===== src/rtl/irq_pkg.sv =====
// Shared encodings for the interrupt controller: FSM states, IO register offsets and source indices.
// Also holds the vector address helper shared by the controller.
package irq_pkg;

  typedef enum logic [1:0] {
    ST_IDLE    = 2'd0,
    ST_REQ     = 2'd1,
    ST_CLR     = 2'd2,
    ST_SERVICE = 2'd3
  } irq_state_t;

  localparam logic [7:0] OFF_IE   = 8'd0;
  localparam logic [7:0] OFF_PEND = 8'd1;
  localparam logic [7:0] OFF_STAT = 8'd2;

  localparam logic [1:0] SRC_TOP    = 2'd0;
  localparam logic [1:0] SRC_MATCH0 = 2'd1;
  localparam logic [1:0] SRC_MATCH1 = 2'd2;
  localparam logic [1:0] SRC_BLANK  = 2'd3;

  // Vector addresses wrap at 16 bits by construction.
  function automatic logic [15:0] vector_addr(input logic [15:0] base,
                                              input logic [15:0] stride,
                                              input logic [1:0]  idx);
    logic [15:0] offs;
    offs = stride * {14'd0, idx};
    return base + offs;
  endfunction

endpackage


===== src/rtl/irq_priority_enc.sv =====
// Fixed-priority 4-to-2 encoder; bit 0 wins. Purely combinational, no backpressure.
module irq_priority_enc (
  input  logic [3:0] req,
  output logic [1:0] idx,
  output logic       vld
);

  always_comb begin
    idx = 2'd0;
    vld = 1'b1;
    if (req[0])      idx = 2'd0;
    else if (req[1]) idx = 2'd1;
    else if (req[2]) idx = 2'd2;
    else if (req[3]) idx = 2'd3;
    else             vld = 1'b0;
  end

endmodule


===== src/rtl/irq_controller.sv =====
// Prioritised, maskable interrupt controller with req/ack/reti CPU handshake and IO-bus registers.
// Latency: flag to irq_req 1 cycle, read data 1 cycle; the CPU holds off via ack timing only.
module irq_controller
  import irq_pkg::*;
#(
  parameter logic [7:0]  IRQ_ADDRESS   = 8'h90,
  parameter logic [15:0] VECTOR_BASE   = 16'h0010,
  parameter logic [15:0] VECTOR_STRIDE = 16'h0004
) (
  input  logic        clk,
  input  logic        rst_n,
  input  logic [7:0]  din,
  input  logic [7:0]  address,
  input  logic        w_en,
  input  logic        r_en,
  output logic [7:0]  dout,
  input  logic        top_flag,
  input  logic        match0_flag,
  input  logic        match1_flag,
  input  logic        blanking_start_interrupt_flag,
  output logic        top_flag_clr,
  output logic        match0_flag_clr,
  output logic        match1_flag_clr,
  output logic        blanking_start_interrupt_flag_clr,
  output logic        irq_req,
  output logic [15:0] irq_vector,
  input  logic        irq_ack,
  input  logic        reti
);

  irq_state_t  state_q, state_d;
  logic [1:0]  idx_q, idx_d;
  logic        gie_q, gie_d;
  logic [3:0]  mask_q, mask_d;
  logic [3:0]  sw_clr_q, sw_clr_d;
  logic [7:0]  dout_q, dout_d;

  logic [3:0]  flags;
  logic [3:0]  pend;
  logic [3:0]  fsm_clr;
  logic [3:0]  clr_all;
  logic [1:0]  enc_idx;
  logic        enc_vld;
  logic        sel_ie, sel_pend, sel_stat;
  logic        unused_din;

  assign unused_din = ^din[6:4];

  assign flags = {blanking_start_interrupt_flag, match1_flag, match0_flag, top_flag};
  assign pend  = flags & mask_q & {4{gie_q}};

  assign sel_ie   = (address == 8'(IRQ_ADDRESS + OFF_IE));
  assign sel_pend = (address == 8'(IRQ_ADDRESS + OFF_PEND));
  assign sel_stat = (address == 8'(IRQ_ADDRESS + OFF_STAT));

  irq_priority_enc u_enc (
    .req (pend),
    .idx (enc_idx),
    .vld (enc_vld)
  );

  // Once in REQ the index is locked; only ack or withdrawal of that source moves on.
  always_comb begin
    state_d = state_q;
    idx_d   = idx_q;
    fsm_clr = 4'd0;
    case (state_q)
      ST_IDLE: begin
        if (enc_vld) begin
          state_d = ST_REQ;
          idx_d   = enc_idx;
        end
      end
      ST_REQ: begin
        if (irq_ack)           state_d = ST_CLR;
        else if (!pend[idx_q]) state_d = ST_IDLE;
      end
      ST_CLR: begin
        fsm_clr[idx_q] = 1'b1;
        state_d        = ST_SERVICE;
      end
      ST_SERVICE: begin
        if (reti) state_d = ST_IDLE;
      end
      default: state_d = ST_IDLE;
    endcase
  end

  always_comb begin
    gie_d    = gie_q;
    mask_d   = mask_q;
    sw_clr_d = 4'd0;
    dout_d   = 8'd0;
    if (w_en && sel_ie) begin
      gie_d  = din[7];
      mask_d = din[3:0];
    end
    if (w_en && sel_pend) sw_clr_d = din[3:0];
    if (r_en) begin
      if (sel_ie)        dout_d = {gie_q, 3'b000, mask_q};
      else if (sel_pend) dout_d = {4'b0000, flags};
      else if (sel_stat) dout_d = {(state_q == ST_CLR) || (state_q == ST_SERVICE), 4'b0000,
                                   state_q == ST_REQ, idx_q};
    end
  end

  always_ff @(posedge clk) begin
    if (!rst_n) begin
      state_q  <= ST_IDLE;
      idx_q    <= 2'd0;
      gie_q    <= 1'b0;
      mask_q   <= 4'd0;
      sw_clr_q <= 4'd0;
      dout_q   <= 8'd0;
    end else begin
      state_q  <= state_d;
      idx_q    <= idx_d;
      gie_q    <= gie_d;
      mask_q   <= mask_d;
      sw_clr_q <= sw_clr_d;
      dout_q   <= dout_d;
    end
  end

  // Hardware and software clears merge into a single pulse per source.
  assign clr_all = fsm_clr | sw_clr_q;

  assign top_flag_clr                      = clr_all[SRC_TOP];
  assign match0_flag_clr                   = clr_all[SRC_MATCH0];
  assign match1_flag_clr                   = clr_all[SRC_MATCH1];
  assign blanking_start_interrupt_flag_clr = clr_all[SRC_BLANK];

  assign irq_req    = (state_q == ST_REQ);
  assign irq_vector = irq_req ? vector_addr(VECTOR_BASE, VECTOR_STRIDE, idx_q) : 16'h0000;
  assign dout       = dout_q;

endmodule

===== config.mk =====
export PLATFORM = asap7
export DESIGN_NAME = irq_controller
export DESIGN_NICKNAME = d
export VERILOG_FILES = /design/src/rtl/irq_pkg.sv /design/src/rtl/irq_priority_enc.sv /design/src/rtl/irq_controller.sv
export SDC_FILE = /design/constraint.sdc
export NUM_CORES = 1
export LEC_CHECK = 0
export BUFFER_PORTS_ARGS = -buffer_cell BUFx3_ASAP7_75t_R
export CORE_MARGIN = 2
export CORE_UTILIZATION = 44
export CORNER = WC
export CTS_CLUSTER_DIAMETER = 20
export CTS_CLUSTER_SIZE = 10
export DETAILED_ROUTE_END_ITERATION = 10
export GPL_TIMING_DRIVEN = 0
export PLACE_DENSITY = 0.83
export SYNTH_ARGS = -nofsm -noshare
export SYNTH_HDL_FRONTEND = slang
export SYNTH_SLANG_ARGS = --single-unit

===== constraint.sdc =====
# times in ps, capacitances in fF
create_clock -name clk -period 300 [get_ports clk]
set_input_delay 45 -clock clk [delete_from_list [all_inputs] [get_ports clk]]
set_output_delay 45 -clock clk [all_outputs]
set_load 2 [all_outputs]

Yosys cells after proc, flatten, opt, wreduce, memory -nomap -nowiden:

Index checks and enable logic that the tools add are counted.

* reductions and logical operators: 10
* add/sub/neg operators: 1
* mux-type cells: 22
* equal/unequal tests: 9
* order comparisons: 2
* bitwise logic cells: 5

Operators by type and width (count)
* 8-bit equality test (second input constant): 3
* 8-bit 2-to-1 mux: 3
* 2-bit 2-to-1 mux: 8
* 4-bit AND: 2
* 2-bit one-hot mux with 4 select lines: 1
* 5-bit by 4-bit adder with 6-bit output (first input constant): 1
* 1-bit 2-to-1 mux: 6
* 6-bit 2-to-1 mux: 1
* 2-bit AND reduction: 3
* 2-bit equality test (second input constant): 2
* 4-bit 2-to-1 mux: 1
* 2-bit != test (second input constant): 2
* 4-bit bitwise OR: 1
* 4-bit OR reduction: 1
* 1-bit logical AND: 3
* 2-bit by 3-bit < comparator with 1-bit output (second input constant): 1
* 3-bit != test (second input constant): 1
* 3-bit AND reduction: 1
* 1-bit binary-select mux with 2-bit select: 1
* 1-bit demux with 2-bit select: 1
* 2-bit by 1-bit equality test with 1-bit output (second input constant): 1
* 2-bit by 1-bit >= comparator with 1-bit output (second input constant): 1
* 2-bit logical NOT: 1
* 1-bit inverter: 2
* 1-bit logical OR: 1

* bits in registers: 21
* output and inout bits: 29
* input bits: 26

Longest topological paths before layout:

Gate-level depths: netlist (run 1).

* depth after elaboration: 8
* gate-level depth with buffers: 6
* gate-level depth less buffers: 5

By module:

Synthesis (run 1) repeated with hierarchy kept, for this count alone.

* cell total of the unflattened synthesis: 148
* area total of the unflattened synthesis: 16.125 um^2

By module, submodules not included
* irq_controller: cells each 142, area an instance 15.571 um^2, instances 1
* irq_priority_enc: cells each 6, area an instance 0.554 um^2, instances 1

Worst setup path before layout (run 1):

Ideal clock, no wire load.

* path type: flip-flop to flip-flop
* from: register gie_q
* to: register state_q[0]
* cell stages (with the launch flop): 5
* required time: 270.0 ps
* buffers on the path: 0
* library setup time: 30.0 ps
* arrival: 312.6 ps
* path slack: -42.6 ps
* cell sequence: DFFHQNx1 > OR4x2 > AO32x1 > OR5x1 > AOI21x1

* cells in the longest elaborated chain, start to end: 7
* elaborated cells between the ends (all ways): 10

Ends and longest elaborated chain
* from (decl): RTL line irq_controller.sv:33 `logic gie_q, gie_d;`
* from (signal assigned): RTL line irq_controller.sv:118 `gie_q <= gie_d;`
* 4-bit AND *: RTL line irq_controller.sv:50 `assign pend = flags & mask_q & {4{gie_q}};`
* 1-bit 2-to-1 mux: RTL line irq_priority_enc.sv:14 `else if (req[3]) idx = 2'd3;`
* 1-bit 2-to-1 mux: RTL line irq_priority_enc.sv:13 `else if (req[2]) idx = 2'd2;`
* 1-bit 2-to-1 mux: RTL line irq_priority_enc.sv:12 `else if (req[1]) idx = 2'd1;`
* 1-bit 2-to-1 mux: RTL line irq_priority_enc.sv:11 `if (req[0]) idx = 2'd0;`
* 2-bit != test (no source line)
* 3-bit AND reduction (no source line) *
* to (signal assigned): RTL line irq_controller.sv:116 `state_q <= state_d;`
* to (decl): RTL line irq_controller.sv:31 `irq_state_t state_q, state_d;`

Every way passes the cells marked *; elsewhere a longest branch is shown, timed or not. The select of a mux whose other input is x is not followed.
A chain may end at the register's enable or synchronous reset.

Final worst setup path (run 1):

* from: register state_q[1]
* to: output match0_flag_clr

* cells in the longest elaborated chain, start to end: 3

Ends and longest elaborated chain
* 2-bit equality test: RTL line irq_controller.sv:67 `case (state_q)`
* 4-bit 2-to-1 mux: RTL line irq_controller.sv:67
* 4-bit bitwise OR: RTL line irq_controller.sv:126 `assign clr_all = fsm_clr | sw_clr_q;`
* to (decl): RTL line irq_controller.sv:22 `output logic match0_flag_clr,`

Every way passes these cells.

==> reports/metrics.cfg, run 1 <==
[timing]
rsz0062_at_grt = yes
hold_viol = 0
worst_slack_ps = -58.5
finalMaxSlewViolations = 0
finalCritPeriodShare_pct = 119
worst_pin_slew_ps = 135
max-slew-margin-rel_pct = 57.7
setup-violations-final = 10
clock_skew_ps = 5.16
fin_hold_ws_ps = 4.16
layout_min_cycle_time_ps = 358
max_freq_ghz = 2.79
setup_tns_ps = -407

[die]
rows = 21
core_um2 = 33.7
dieArea_um2 = 101
die_h_um = 10.0
start_util_pct = 47.6
die_x_um = 10.0
io_pins = 55

[cells_and_area]
fin_nets = 250
fin_cells = 265
stdcell_area_um2 = 23.7
final_layout_size_suffix_gt1_share_pct = 57.0
layout_common_cells = BUFx2, BUFx3, DFFHQNx1
post-route-util_pct = 70.4
areaGrowthSynthToFinish_pct = 48.0
layout_commonest_cell = BUFx2
antenna_cells = 0

[synth]
ys_warn_count = 1
synth_area_um2 = 16.0
avgSynthCellArea_um2 = 0.110
synth_cells = 146
yosys.area.top_type_share_pct = 32.8
yosys-top-cells-area = DFFHQNx1, BUFx2, NAND2x1, AND2x2, INVx1
ys_seq_area_share_pct = 32.8
synth_top_cell_by_area = DFFHQNx1
yosysUniqueCellTypes = 26
ys_ff_latch = 18

[critical_path]
cp-end-kind = output pin
path_class = reg2out
required_ps = 255
max_stage_delay_ps = 88
path_cells = BUFx6f, INVx4, NAND2x2, OR3x1, NAND2x1, BUFx3
critPathTopFamily = flip-flops
crit_arrival_ps = 313
crit_path_max_fanout = 3
critPathSlowestCell = DFFHQNx1
crit_path_start_kind = flip-flop
crit_buf_inv = 3

[global_routing]
grtUsageTotal_pct = 4.78
grt_max_degree = 11
grt_remaining_overflow = 0
grt_pass1_vias = 1343
grt_pass1_wl_um = 621

[detailed_routing]
drcViolationCount = 0
via_per_inst = 5.30
wl_per_cell_um = 1.50
num_vias = 1405
first_iter_violations = 7
first_pass_iters = 3
ant_nets = 0
drt-total-wl_um = 397

[clocking]
cts_tree = built
clock-root-buffer = BUFx2
clock_sinks = 18
cts_buffers = 3
clk_pin_slew_ps = 48
cts_max_level = 1
clk_path_buf_depth = 2
clock_latency_ps = 66

[outcome]
status = complete, but fails checks
violations = negative setup slack

[placed_design]
post_dp_cell_area_um2 = 20.9
gp_congestion = 0.491
dpl.hpwl_um = 320
port_buffers = 34
placed_cells = 237

[pwr]
power.density_nw_per_um2 = 4310
cellLeakagePower_nw = 403
ir_drop_mv = 2.19

[job]
max_cap_violations = 0

[hold_path]
min_path_type = in2reg

state kept, by name (all words and copies together) (netlist names):
| name | count |
|---|---|
| idx_q | 2 |
| gie_q | 1 |
| sw_clr_q | 4 |
| dout | 5 |
| state_q | 2 |
| mask_q | 4 |
report_power, final:
group	switching, W	internal (W)
Sequential	0.0000000470	0.0000556
Combinational	0.00000759	0.00000900
Clock	0.0000169	0.0000128
Total	0.0000245	0.0000773
per-layer routing:
layer | GRT usage, % | wire length (um) | vias up
M2 | 8.32 | 124 | 675
M1 | - | - | 598
M6 | 0 | 0 | 0
M7 | 0 | 0 | -
M5 | 1.54 | 22 | 0
M4 | 2.67 | 48 | 30
M3 | 10.6 | 202 | 102
cells in the mapped netlist:
cell,n
OA211x2,8
INVx1,22
OR4x2,1
OA21x2,6
OR5x1,1
BUFx2,24
AO21x1,7
AND3x2,1
INVx4,1
AND5x1,2
AO32x1,3
NOR2x1,3
DFFHQNx1,18
AND2x2,12
TIELOx1,1
NAND3x1,1
OR4x1,1
BUFx3,1
NAND2x1,15
AND4x1,1
AND3x1,7
OR3x1,2
OAI21x1,2
BUFx6f,1
AOI21x1,3
AO22x1,2
metrics by stage:
step	setup slack [ps]	total power, W
3_3_place_gp	-49.2	0.0000737
2_1_floorplan	-38.2	0.0000674
3_5_place_dp	-48.8	0.0000739
6_report	-58.5	0.000102
5_1_grt	-69.7	0.000105
4_1_cts	-58.1	0.000101
what timing repair did:
action,4_1_cts,5_1_grt
hold endpoints to repair,0,3
hold buffers,0,3
endpoints found under the setup margin,11,11
setup buffers,19,2
pin swaps,6,3
resized for setup,15,10
area by class of cell:
cell class | count | area [um^2]
Tap cell | 42 | 1.22
Multi-Input combinational cell | 78 | 7.84
Inverter | 23 | 1.20
Fill cell | 172 | 9.97
Sequential cell | 18 | 5.25
Timing Repair Buffer | 58 | 5.03
Clock buffer | 4 | 0.335
Buffer | 26 | 2.13
Tie cell | 16 | 0.700
worst paths after layout:
check / start / to / slack (ps) / cells past startpoint
worst min-delay path: din[0] / sw_clr_q[0] / 4 / 2
worst max-delay path: state_q[1] / match0_flag_clr / -58 / 6
worst min register to register: idx_q[1] / idx_q[1] / 120 / 2
worst max register to register: idx_q[0] / state_q[0] / -37 / 6
cells by family (layout without fill, tap and decap cells):
group                  Yosys count  in the layout  share of synthesized area, %
AO/OA/AOI/OAI                   31             31                          20.9
flip-flops                      18             18                          32.8
AND/OR/NAND/NOR                 47             47                          27.1
buffers and inverters           49            111                          18.9
other                            1             16                         0.273
(Power assumes the default switching activity.)
==> run 2: changes to the inputs <==
--- a/config.mk
+++ b/config.mk
@@ -17,3 +17,4 @@
 export SYNTH_ARGS = -nofsm -noshare
 export SYNTH_HDL_FRONTEND = slang
 export SYNTH_SLANG_ARGS = --single-unit
+export TNS_END_PERCENT = 50
==> run 2 against run 1 <==
  * The flow still finishes with violations (negative setup slack)
  * Non-clock buffer count down 10
  * Via count decreased by 1.6%
  * Routed wire length fell by 0.25%
==> reports/metrics.cfg, run 2 (same netlist as run 1, synthesis figures left out) <==
[job]
max_cap_violations = 0  ; unchanged

[clocking]
clock_latency_ps = 69  ; was 66 ps
cts_buffers = 3  ; unchanged
cts_tree = built  ; unchanged
cts_max_level = 1  ; unchanged
clk_pin_slew_ps = 51  ; was 48 ps
clock-root-buffer = BUFx2  ; unchanged
clk_path_buf_depth = 2  ; unchanged
clock_sinks = 18  ; unchanged

[cells_and_area]
layout_commonest_cell = BUFx2  ; unchanged
fin_cells = 255  ; was 265
fin_nets = 240  ; was 250
areaGrowthSynthToFinish_pct = 41.9  ; was 48.0%
regArea_um2 = 5.26  ; was 5.25 um^2
antenna_cells = 0  ; unchanged
layout_common_cells = BUFx2, BUFx3, INVx1  ; was BUFx2, BUFx3, DFFHQNx1
final_layout_size_suffix_gt1_share_pct = 54.0  ; was 57.0%
largest_reg_flops = 5  ; unchanged
num-fill-cells = 176  ; was 172
multi_input_area_um2 = 7.79  ; was 7.84 um^2

[placed_design]
placed_cells = 237  ; unchanged
gp_congestion = 0.496  ; was 0.491
port_buffers = 34  ; unchanged
dpl.hpwl_um = 329  ; was 320 um
pre_cts_ws_ps = -52.1  ; was -48.8 ps

[global_routing]
grt_pass1_vias = 1326  ; was 1,343
grtUsageTotal_pct = 4.86  ; was 4.78%
grt_max_degree = 11  ; unchanged
grt_remaining_overflow = 0  ; unchanged
grt_pass1_wl_um = 618  ; was 621 um

[timing]
setup-violations-final = 10  ; unchanged
clock_skew_ps = 7.15  ; was 5.16 ps
worst_pin_slew_ps = 138  ; was 135 ps
max-slew-margin-rel_pct = 56.9  ; was 57.7%
hold_viol = 0  ; unchanged
max_freq_ghz = 2.76  ; was 2.79 GHz
worst_slack_ps = -61.7  ; was -58.5 ps
rsz0062_at_grt = yes  ; unchanged
finalCritPeriodShare_pct = 121  ; was 119%
layout_min_cycle_time_ps = 362  ; was 358 ps
finalMaxSlewViolations = 0  ; unchanged

[die]
rows = 21  ; unchanged
io_pins = 55  ; unchanged
core_um2 = 33.7  ; unchanged
die_h_um = 10.0  ; unchanged
die_x_um = 10.0  ; unchanged
start_util_pct = 47.6  ; unchanged
dieArea_um2 = 101  ; unchanged

[detailed_routing]
first_iter_violations = 2  ; was 7
ant_nets = 0  ; unchanged
first_pass_iters = 2  ; was 3
num_vias = 1382  ; was 1,405
via_per_inst = 5.42  ; was 5.30
drcViolationCount = 0  ; unchanged
drt-total-wl_um = 396  ; was 397 um
wl_per_cell_um = 1.55  ; was 1.50 um

[pwr]
cellLeakagePower_nw = 367  ; was 403 nW
ir_drop_mv = 1.53  ; was 2.19 mV
power.density_nw_per_um2 = 4530  ; was 4310 nW/um^2

[critical_path]
path_class = reg2out  ; unchanged
crit_arrival_ps = 317  ; was 313 ps
crit_path_start_kind = flip-flop  ; unchanged
required_ps = 255  ; about the same
crit_path_max_fanout = 9  ; was 3
cp-end-kind = output pin  ; unchanged

[hold_path]
min_path_type = in2reg  ; unchanged

[outcome]
violations = negative setup slack  ; unchanged
status = complete, but fails checks  ; unchanged

-- run 2: changes by cell type in the layout (fill, tap and decap cells not counted), moves of 2 or more --
cell,delta
BUFx6f,-2
INVx2,-2
INVx1,+3
BUFx2,-7
-- run 2: report_power, final --
part	switching, W	total, W	internal [W]
Clock	0.0000175	0.0000303	0.0000128
Sequential	0.0000000472	0.0000556	0.0000556
Combinational	0.00000758	0.0000170	0.00000908
Total	0.0000251	0.000103	0.0000774
-- run 2: per-layer routing --
layer  track usage [%]  wire length [um]  up-vias
M1                   -                 -      578
M5                2.00                23        0
M3                10.4               197       89
M7                   0                 0        -
M2                8.06               127      680
M6                   0                 0        0
M4                3.32                47       35
-- run 2: final timing paths --
check	from	to	slack, ps	cells after the start
min	reti	state_q[1]	13	3
min reg2reg	idx_q[1]	idx_q[1]	118	2
max reg2reg	idx_q[0]	state_q[0]	-58	5
max	state_q[1]	irq_vector[4]	-62	5
-- run 2: layout make-up --
type	instances	share of cell area [%]
tap	42	5.39
multi-input combinational	78	34.3
sequential	18	23.2
buffer	26	9.04
timing repair buffer	48	18.5
inverter	23	5.07
clock buffer	4	1.48
tie	16	3.08
-- run 2: critical path, stage by stage (launching register included) --
cell,delay (ps)
DFFHQNx1,89
BUFx6f,36
BUFx6f,31
AND2x2,34
BUFx2,28
BUFx3,28
-- run 2: metrics by stage --
step                instance area (um^2)  hold WS [ps]   power, W  utilization (%)  setup TNS [ps]
detailed placement                  20.9          81.8  0.0000739             62.0            -336
finish                              22.7          13.3   0.000103             67.5            -462
global placement                    20.9          81.6  0.0000737             62.0            -288
floorplan                           16.7          55.9  0.0000674                -           -57.9
CTS                                 22.0         0.299   0.000102             65.5            -455
global route                        22.7          5.62   0.000106             67.5            -583
-- run 2: timing repair --
item                                    4_1_cts  5_1_grt
endpoints found under the hold margin         0        4
pin swaps                                     7        4
hold buffers                                  0        4
resized for setup                            13        2
setup buffers                                 6        4
endpoints found under the setup margin       11       10
==> run 3: changes to the inputs <==
--- a/config.mk
+++ b/config.mk
@@ -5,15 +5,16 @@
 export SDC_FILE = /design/constraint.sdc
 export NUM_CORES = 1
 export LEC_CHECK = 0
-export BUFFER_PORTS_ARGS = -buffer_cell BUFx3_ASAP7_75t_R
+export CORE_ASPECT_RATIO = 1.4
 export CORE_MARGIN = 2
-export CORE_UTILIZATION = 44
+export CORE_UTILIZATION = 53
 export CORNER = WC
 export CTS_CLUSTER_DIAMETER = 20
 export CTS_CLUSTER_SIZE = 10
 export DETAILED_ROUTE_END_ITERATION = 10
+export DONT_BUFFER_PORTS = 1
 export GPL_TIMING_DRIVEN = 0
-export PLACE_DENSITY = 0.83
+export PLACE_DENSITY = 0.78
 export SYNTH_ARGS = -nofsm -noshare
 export SYNTH_HDL_FRONTEND = slang
 export SYNTH_SLANG_ARGS = --single-unit
==> run 3 against run 2 <==
  * The flow still finishes with violations (negative setup slack)
  * Critical path depth unchanged
  * Non-clock buffer count is 21 lower
  * Cell area decreased by 7.3%
  * Hold slack lost 9.4 ps
  * First-iteration DRC count grew to 23 times the previous value
  * Combinational power decreased by 31%
  * Highest routed layer unchanged
==> reports/metrics.cfg, run 3 (same netlist as run 1, synthesis figures left out) <==
[clocking]
clock_latency_ps = 66  ; was 69 ps
clock-root-buffer = BUFx2  ; unchanged
cts_max_level = 1  ; unchanged
cts_buffers = 3  ; unchanged
cts_tree = built  ; unchanged
clock_sinks = 18  ; unchanged
clk_pin_slew_ps = 47  ; was 51 ps
clk_path_buf_depth = 2  ; unchanged

[critical_path]
path_class = reg2out  ; unchanged
critPathSlowestCell = DFFHQNx1  ; unchanged
max_stage_delay_ps = 89  ; about the same
required_ps = 255  ; about the same
r2r-end = state_q[0]  ; unchanged
crit_buf_inv = 2  ; was 4
crit_path_start_kind = flip-flop  ; unchanged
path_cells = BUFx6f, INVx5, NAND2x2, OR3x1, NAND2x1  ; was BUFx6f, BUFx6f, AND2x2, BUFx2, BUFx3
critPathTopFamily = simple AND/OR/NAND/NOR gates  ; was buffers and inverters
r2r_cells = 4  ; was 5
ff2ff_setup_slack_ps = -40  ; was -58 ps
cp-end-kind = output pin  ; unchanged
reg2reg_from = gie_q  ; was idx_q[0]
crit_path_max_fanout = 3  ; was 9
crit_arrival_ps = 298  ; was 317 ps

[detailed_routing]
num_vias = 1282  ; was 1,382
wl_per_cell_um = 1.69  ; was 1.55 um
drt-total-wl_um = 401  ; was 396 um
wl_m3_um = 202  ; was 197 um
wl_m2_um = 109  ; was 127 um
ant_nets = 0  ; unchanged
m4_length_um = 57  ; was 47 um
via_per_inst = 5.41  ; was 5.42
drcViolationCount = 0  ; unchanged
first_iter_violations = 46  ; was 2
first_pass_iters = 3  ; was 2

[job]
max_cap_violations = 0  ; unchanged

[hold_path]
holdPathEnd = dout[3]  ; was state_q[1]
min_path_type = in2reg  ; unchanged
hp-start = rst_n  ; was reti
min_delay_path_depth = 2  ; was 3

[global_routing]
grt_pass1_wl_um = 610  ; was 618 um
grt_max_degree = 11  ; unchanged
grt_pass1_vias = 1257  ; was 1,326
grt_remaining_overflow = 0  ; unchanged
grtUsageTotal_pct = 5.25  ; was 4.86%

[timing]
clock_skew_ps = 5.83  ; was 7.15 ps
rsz0062_at_grt = yes  ; unchanged
hold_viol = 0  ; unchanged
max-slew-margin-rel_pct = 56.9  ; about the same
finalCritPeriodShare_pct = 114  ; was 121%
finalMaxSlewViolations = 0  ; unchanged
layout_min_cycle_time_ps = 343  ; was 362 ps
worst_slack_ps = -43.5  ; was -61.7 ps
setup-violations-final = 11  ; was 10
worst_pin_slew_ps = 138  ; about the same
max_freq_ghz = 2.91  ; was 2.76 GHz

[outcome]
violations = negative setup slack  ; unchanged
status = complete, but fails checks  ; unchanged

[die]
core_um2 = 28.5  ; was 33.7 um^2
die_h_um = 10.5  ; was 10.0 um
start_util_pct = 56.2  ; was 47.6%
die_x_um = 8.65  ; was 10.0 um
rows = 23  ; was 21
io_pins = 55  ; unchanged
dieArea_um2 = 90.8  ; was 101 um^2

[placed_design]
dpl.hpwl_um = 315  ; was 329 um
port_buffers = 0  ; was 34
gp_congestion = 0.541  ; was 0.496

[pwr]
finalPower_w = 0.0000917  ; was 0.000103 W
power.density_nw_per_um2 = 4350  ; was 4530 nW/um^2
cellLeakagePower_nw = 328  ; was 367 nW
ir_drop_mv = 2.54  ; was 1.53 mV

[cells_and_area]
layout_commonest_cell = BUFx2  ; unchanged
areaGrowthSynthToFinish_pct = 31.5  ; was 41.9%
post-route-util_pct = 73.9  ; was 67.5%
final_layout_size_suffix_gt1_share_pct = 48.2  ; was 54.0%
largest_reg_flops = 5  ; unchanged
antenna_cells = 0  ; unchanged
layout_common_cells = BUFx2, INVx1, DFFHQNx1  ; was BUFx2, BUFx3, INVx1
fin_nets = 219  ; was 240

==> run 3: changes by cell type in the layout (fill, tap and decap cells not counted), moves of 2 or more <==
cell and change:
BUFx2 +9, AND3x4 +2, BUFx6f -2, BUFx3 -29
==> run 3: repair_timing <==
item	CTS	global route
hold endpoints to repair	7	0
pin swaps	8	6
hold buffers	7	0
endpoints found under the setup margin	11	11
resized for setup	21	4
setup buffers	13	7
==> run 3: worst max-delay path by stage <==
stage	end	depth (start not counted)	slack [ps]	start
after detailed placement	state_q[0]	4	-51	gie_q
after CTS	state_q[0]	4	-46	gie_q
final	match0_flag_clr	5	-43	state_q[1]
after floorplan	state_q[0]	4	-38	gie_q
after global placement	state_q[0]	4	-51	gie_q
after global routing	match0_flag_clr	5	-55	state_q[1]
==> run 3: routing by layer <==
layer,track usage (%),share of wire (%)
M2,7.66,27
M3,11.9,50
M4,3.44,14
M5,2.51,7.7
M6,0,0
M7,0,0
==> run 3: report_power, final <==
part           internal (W)  leakage (nW)  switching (W)
combinational    0.00000546           280     0.00000593
clock            0.00000810          2.83      0.0000163
sequential        0.0000556          45.0   0.0000000433
total             0.0000691           328      0.0000223
==> run 3: area by class of cell <==
cell class,instances,area [um^2]
clock buffer,3,0.219
buffer,26,2.13
timing repair buffer,27,2.23
tap,46,1.34
tie,16,0.700
fill,142,7.44
sequential,18,5.25
multi-input combinational,78,8.05
inverter,23,1.15
==> run 3: through the flow <==
| stage | worst slack [ps] | hold slack, ps | instance area [um^2] | std cells | setup TNS, ps |
|---|---|---|---|---|---|
| floorplan | -38.2 | 55.9 | 16.7 | 161 | -57.9 |
| global placement | -50.7 | 56.5 | 18.0 | 207 | -128 |
| detailed placement | -50.8 | 56.6 | 18.0 | 207 | -144 |
| CTS | -45.8 | 4.71 | 20.4 | 230 | -242 |
| global route | -54.6 | 0.691 | 21.1 | 237 | -423 |
| finish | -43.5 | 3.92 | 21.1 | 237 | -292 |
